==> src/rtl/regfile_write_arbiter.sv <==
// Round-robin arbiter sharing the register-file write port between ALU and load writeback, with a 16-entry clear sweep.
// Optional grant statistics counters are compiled in when ARB_STATS_EN is defined.
//
// state | meaning
// ARB   | normal round-robin arbitration between req0 and req1
// CLEAR | sweep writing CLEAR_VALUE to R0..R15, one register per cycle
module regfile_write_arbiter #(
    parameter int             W           = 16,
    parameter logic [W-1:0]   CLEAR_VALUE = '0
) (
    input  logic             clk,
    input  logic             reset_asynchronous,
    input  logic             clear_start,
    input  logic             req0_valid,
    input  logic [3:0]       req0_address,
    input  logic [W-1:0]     req0_data,
    output logic             req0_ready,
    input  logic             req1_valid,
    input  logic [3:0]       req1_address,
    input  logic [W-1:0]     req1_data,
    output logic             req1_ready,
    output logic             rf_write_enable,
    output logic [3:0]       rf_write_address,
    output logic [W-1:0]     rf_write_data,
    output logic             rf_write_source,
    output logic             busy
`ifdef ARB_STATS_EN
    ,
    output logic [15:0]      grant_count0,
    output logic [15:0]      grant_count1
`endif
);

    typedef enum logic {ARB, CLEAR} state_t;

    state_t       state, state_next;
    logic         ptr, ptr_next;
    logic [3:0]   cnt, cnt_next;
    logic         we_next;
    logic [3:0]   addr_next;
    logic [W-1:0] data_next;
    logic         src_next;
    logic         busy_next;
    logic         grant_ok;

    assign grant_ok   = (state == ARB) && !clear_start && !reset_asynchronous;
    assign req0_ready = grant_ok && req0_valid && (!req1_valid || !ptr);
    assign req1_ready = grant_ok && req1_valid && (!req0_valid || ptr);

    always_ff @(posedge clk or posedge reset_asynchronous) begin
        if (reset_asynchronous) begin
            state            <= ARB;
            ptr              <= 1'b0;
            cnt              <= 4'd0;
            rf_write_enable  <= 1'b0;
            rf_write_address <= 4'd0;
            rf_write_data    <= '0;
            rf_write_source  <= 1'b0;
            busy             <= 1'b0;
        end else begin
            state            <= state_next;
            ptr              <= ptr_next;
            cnt              <= cnt_next;
            rf_write_enable  <= we_next;
            rf_write_address <= addr_next;
            rf_write_data    <= data_next;
            rf_write_source  <= src_next;
            busy             <= busy_next;
        end
    end

    // The first clear strobe is registered on the clear_start edge so the
    // sweep occupies exactly the 16 cycles that busy is high.
    always_comb begin
        state_next = state;
        ptr_next   = ptr;
        cnt_next   = cnt;
        we_next    = 1'b0;
        addr_next  = rf_write_address;
        data_next  = rf_write_data;
        src_next   = rf_write_source;
        busy_next  = busy;
        case (state)
            ARB: begin
                if (clear_start) begin
                    state_next = CLEAR;
                    cnt_next   = 4'd0;
                    we_next    = 1'b1;
                    addr_next  = 4'd0;
                    data_next  = CLEAR_VALUE;
                    src_next   = 1'b0;
                    busy_next  = 1'b1;
                end else if (req0_ready) begin
                    ptr_next  = 1'b1;
                    we_next   = 1'b1;
                    addr_next = req0_address;
                    data_next = req0_data;
                    src_next  = 1'b0;
                end else if (req1_ready) begin
                    ptr_next  = 1'b0;
                    we_next   = 1'b1;
                    addr_next = req1_address;
                    data_next = req1_data;
                    src_next  = 1'b1;
                end
            end
            CLEAR: begin
                if (cnt == 4'd15) begin
                    state_next = ARB;
                    busy_next  = 1'b0;
                end else begin
                    cnt_next  = cnt + 4'd1;
                    we_next   = 1'b1;
                    addr_next = cnt + 4'd1;
                    data_next = CLEAR_VALUE;
                    src_next  = 1'b0;
                end
            end
            default: begin
                state_next = ARB;
                busy_next  = 1'b0;
            end
        endcase
    end

`ifdef ARB_STATS_EN
    always_ff @(posedge clk or posedge reset_asynchronous) begin
        if (reset_asynchronous) begin
            grant_count0 <= 16'd0;
            grant_count1 <= 16'd0;
        end else begin
            if (req0_ready && grant_count0 != 16'hFFFF) grant_count0 <= grant_count0 + 16'd1;
            if (req1_ready && grant_count1 != 16'hFFFF) grant_count1 <= grant_count1 + 16'd1;
        end
    end
`endif

endmodule

==> config.mk <==
export PLATFORM = ihp-sg13g2
export DESIGN_NAME = regfile_write_arbiter
export DESIGN_NICKNAME = d
export VERILOG_FILES = /design/src/rtl/regfile_write_arbiter.sv
export SDC_FILE = /design/constraint.sdc
export NUM_CORES = 1
export LEC_CHECK = 0
export BUFFER_PORTS_ARGS = -buffer_cell sg13g2_buf_4
export CAP_MARGIN = 30
export CORE_MARGIN = 25
export CORE_UTILIZATION = 30
export CTS_BUF_LIST = sg13g2_buf_8
export CTS_CLUSTER_DIAMETER = 80
export DETAILED_ROUTE_END_ITERATION = 10
export SYNTH_ARGS = -nofsm -noshare
export SYNTH_HDL_FRONTEND = slang
export SYNTH_SLANG_ARGS = --single-unit
==> constraint.sdc <==
create_clock -name clk -period 1.1 [get_ports clk]
set_input_delay 0.055 -clock clk [delete_from_list [all_inputs] [get_ports clk]]
set_output_delay 0.055 -clock clk [all_outputs]
set_load 0.02 [all_outputs]
==> results.yml <==
global_routing:
  grtUsageTotal_pct: 4.629
  antenna_found_initial: 0
  grt_pass1_wl_mm: 10.99
  grt_pass1_vias: 1594
  grt_start_max_net_pins: 9
  grt_overflow: 0
worst_hold_path:
  min-delay-start: "clear_start"
  hold_path.class: "primary input to register"
  hold_depth: 2
floorplan:
  rows: 26
  die-area_um2: 22540
  boundaryPins: 70
  core_um2: 9765
  die_h_um: 150.1
  fp.dieW_um: 150.1
  start_util_pct: 30.81
  tapcell.inserted: 0
drt:
  avgRoutedWirePerCell_um: 27.63
  vias: 1512
  routed_wl_mm: 7.571
  wl_metal3_mm: 3.496
  first_pass_iters: 4
  drc: 0
  routed_via_density: 5.518
  wl_metal2_mm: 4.016
  drt-initial-drc-count: 73
  wl_metal4_um: 58
  ant_nets: 0
sta:
  fmax_mhz: 975.4
  fin_tns_setup_ns: 0
  slew_headroom_pct: 89.62
  rsz0062_at_grt: "false"
  finClkSkew_ns: 0.001520
  drv_fanout: 0
  hold_viol: 0
  min_period_ns: 1.025
  worstMarginPinSlew_ns: 0.2602
  drv_slew: 0
  fin_crit_sh_pct: 93.21
  setup_violations: 0
cells_and_area:
  fin_cells: 274
  fin_area_um2: 4295
  mostFrequentLayoutCell: "buf_4"
  final_core_util_pct: 43.98
  num-nets-final: 318
  antenna_cells: 0
  syn2layout_area_growth_pct: 42.76
  drive_above_1_share_pct: 35.40
  layout.cells.most_common_list: "buf_4 (69), dfrbpq_1 (26), inv_1 (24), buf_1 (24), a21oi_1 (23)"
place:
  dpl.cell_count: 255
  routabilityCongestion: 0.5680
  portBuffers: 69
  placed_area_um2: 4003
  post-dp-hpwl_mm: 6.085
yosys:
  ys_warn_count: 1
  yosys.area.top_type: "dfrbpq_1"
  yosysUniqueCellTypes: 30
  synth_area_leaders: "dfrbpq_1 (47%), a21o_1 (8.4%), a21oi_1 (6.9%)"
  synth_top_area_share_pct: 47.23
  syn_area_per_cell_um2: 17.09
  netlist_area_um2: 3008
  syn-num-nets: 221
  synth_cells: 176
  seq_area_frac_synth_pct: 47.23
  ys_ff_latch: 29
clocking:
  clock-sinks: 29
  h-tree-depth: 3
  cts_tree: "built"
  clkTransAtPathRegs_ns: 0.02
  ctsHoldBuffers: 0
  cts_buffers: 9
  cts-root-buf: "buf_8"
  clock_latency_ns: 0.16
  clock_path_buffers: 2
setup_path:
  crit_path_end_kind: "register"
  worstSetupStartpointType: "register"
  path_max_fanout: 7
  r2r_cells: 5
  critical_path.startpoint: "ptr"
  cpMaxStageDelayCell: "dfrbpq_1"
  slowest_delay_ns: 0.22
  reg2reg_slack_ns: 0.07
  required_ns: 1.15
  path_cells: "nand2_1 -> nand2_2 -> buf_1 -> mux2_1 -> a21o_1"
  crit_arrival_ns: 1.07
  r2r-start: "ptr"
  critical_path_class: "register to register"
power_and_ir_drop:
  p_per_area_nw_per_um2: 916.0
  leakagePower_uw: 0.3678
  p_total_uw: 3934
  irDropWorstVdd_mv: 4.525
run:
  maxCapViolations: 0
run_status:
  outcome: "complete, no violations"
[metal layers]
layer	GRT usage, %	share of wire [%]
Metal3	7.696	46
Metal5	0	0
Metal2	11.19	53
Metal4	0	0.77
[area by class of cell]
type                       count  area, um^2
inverter                      22       121.6
fill                         632        5470
clock buffer                   9       212.3
timing repair buffer          95        1194
sequential                    29        1426
multi-input combinational    116        1325
clock inverter                 3       16.33
[power by group]
group	total, uW	internal [uW]	switching (uW)
registers	1920	1770	144
clock network	915	606	308
logic	1100	568	532
[through the flow]
stage / hold slack, ns / setup WS [ns]
4_1_cts: 0.04737 / 0.02425
2_1_floorplan: 0.1288 / 0.1714
3_3_place_gp: 0.2249 / 0.1132
6_report: 0.05618 / 0.07474
5_1_grt: 0.05114 / 0.006604
3_5_place_dp: 0.2256 / 0.07305
[worst max-delay path, delay by kind of cell, from the launching register on]
family	cells	cell delay (ns)
AOI/OAI and AO/OA	1	0.12
buffers and inverters	1	0.20
DFF	1	0.22
muxes	1	0.22
and+or+nand+nor	2	0.16
[worst paths after layout]
kind	endpoint
setup / recovery	rf_write_data[6]
hold / removal	cnt[3]
setup reg to reg	rf_write_data[6]
hold reg to reg	rf_write_address[2]
max in group asynchronous	rf_write_data[4]
min in group asynchronous	ptr
[state kept, by name, summed over array words and instances (netlist names)]
name and cells:
rf_write_data 16, cnt 4, rf_write_address 4, busy 1, ptr 1, rf_write_enable 1
rf_write_source 1, state 1
[cell families after synthesis]
family | synth area share [%]
XOR/XNOR | 0.9650
AO/OA/AOI/OAI | 20.51
flip-flops | 47.23
buffers and inverters | 8.927
AND/OR/NAND/NOR | 12.30
multiplexers | 10.07
[cell usage after synthesis]
cell	instances
a21o_1	20
a21oi_1	23
a221oi_1	3
a22oi_1	1
and2_1	4
and3_1	5
buf_1	2
buf_16	1
buf_2	3
buf_4	1
buf_8	2
dfrbpq_1	29
inv_1	22
mux2_1	9
mux2_2	7
nand2_1	6
nand2_2	1
nand2b_1	3
nand3_1	5
nand4_1	1
nor2_1	7
nor2_2	2
nor2b_1	2
nor2b_2	1
nor3_1	1
nor4_1	1
o21ai_1	11
or2_1	1
xnor2_1	1
xor2_1	1
[repair_timing]
action	4_1_cts	5_1_grt
setup endpoints to repair	1	7
pin swaps	0	3
gates resized for setup	1	5
setup buffers	0	7
Note: power is estimated with default switching activity, not from simulation.
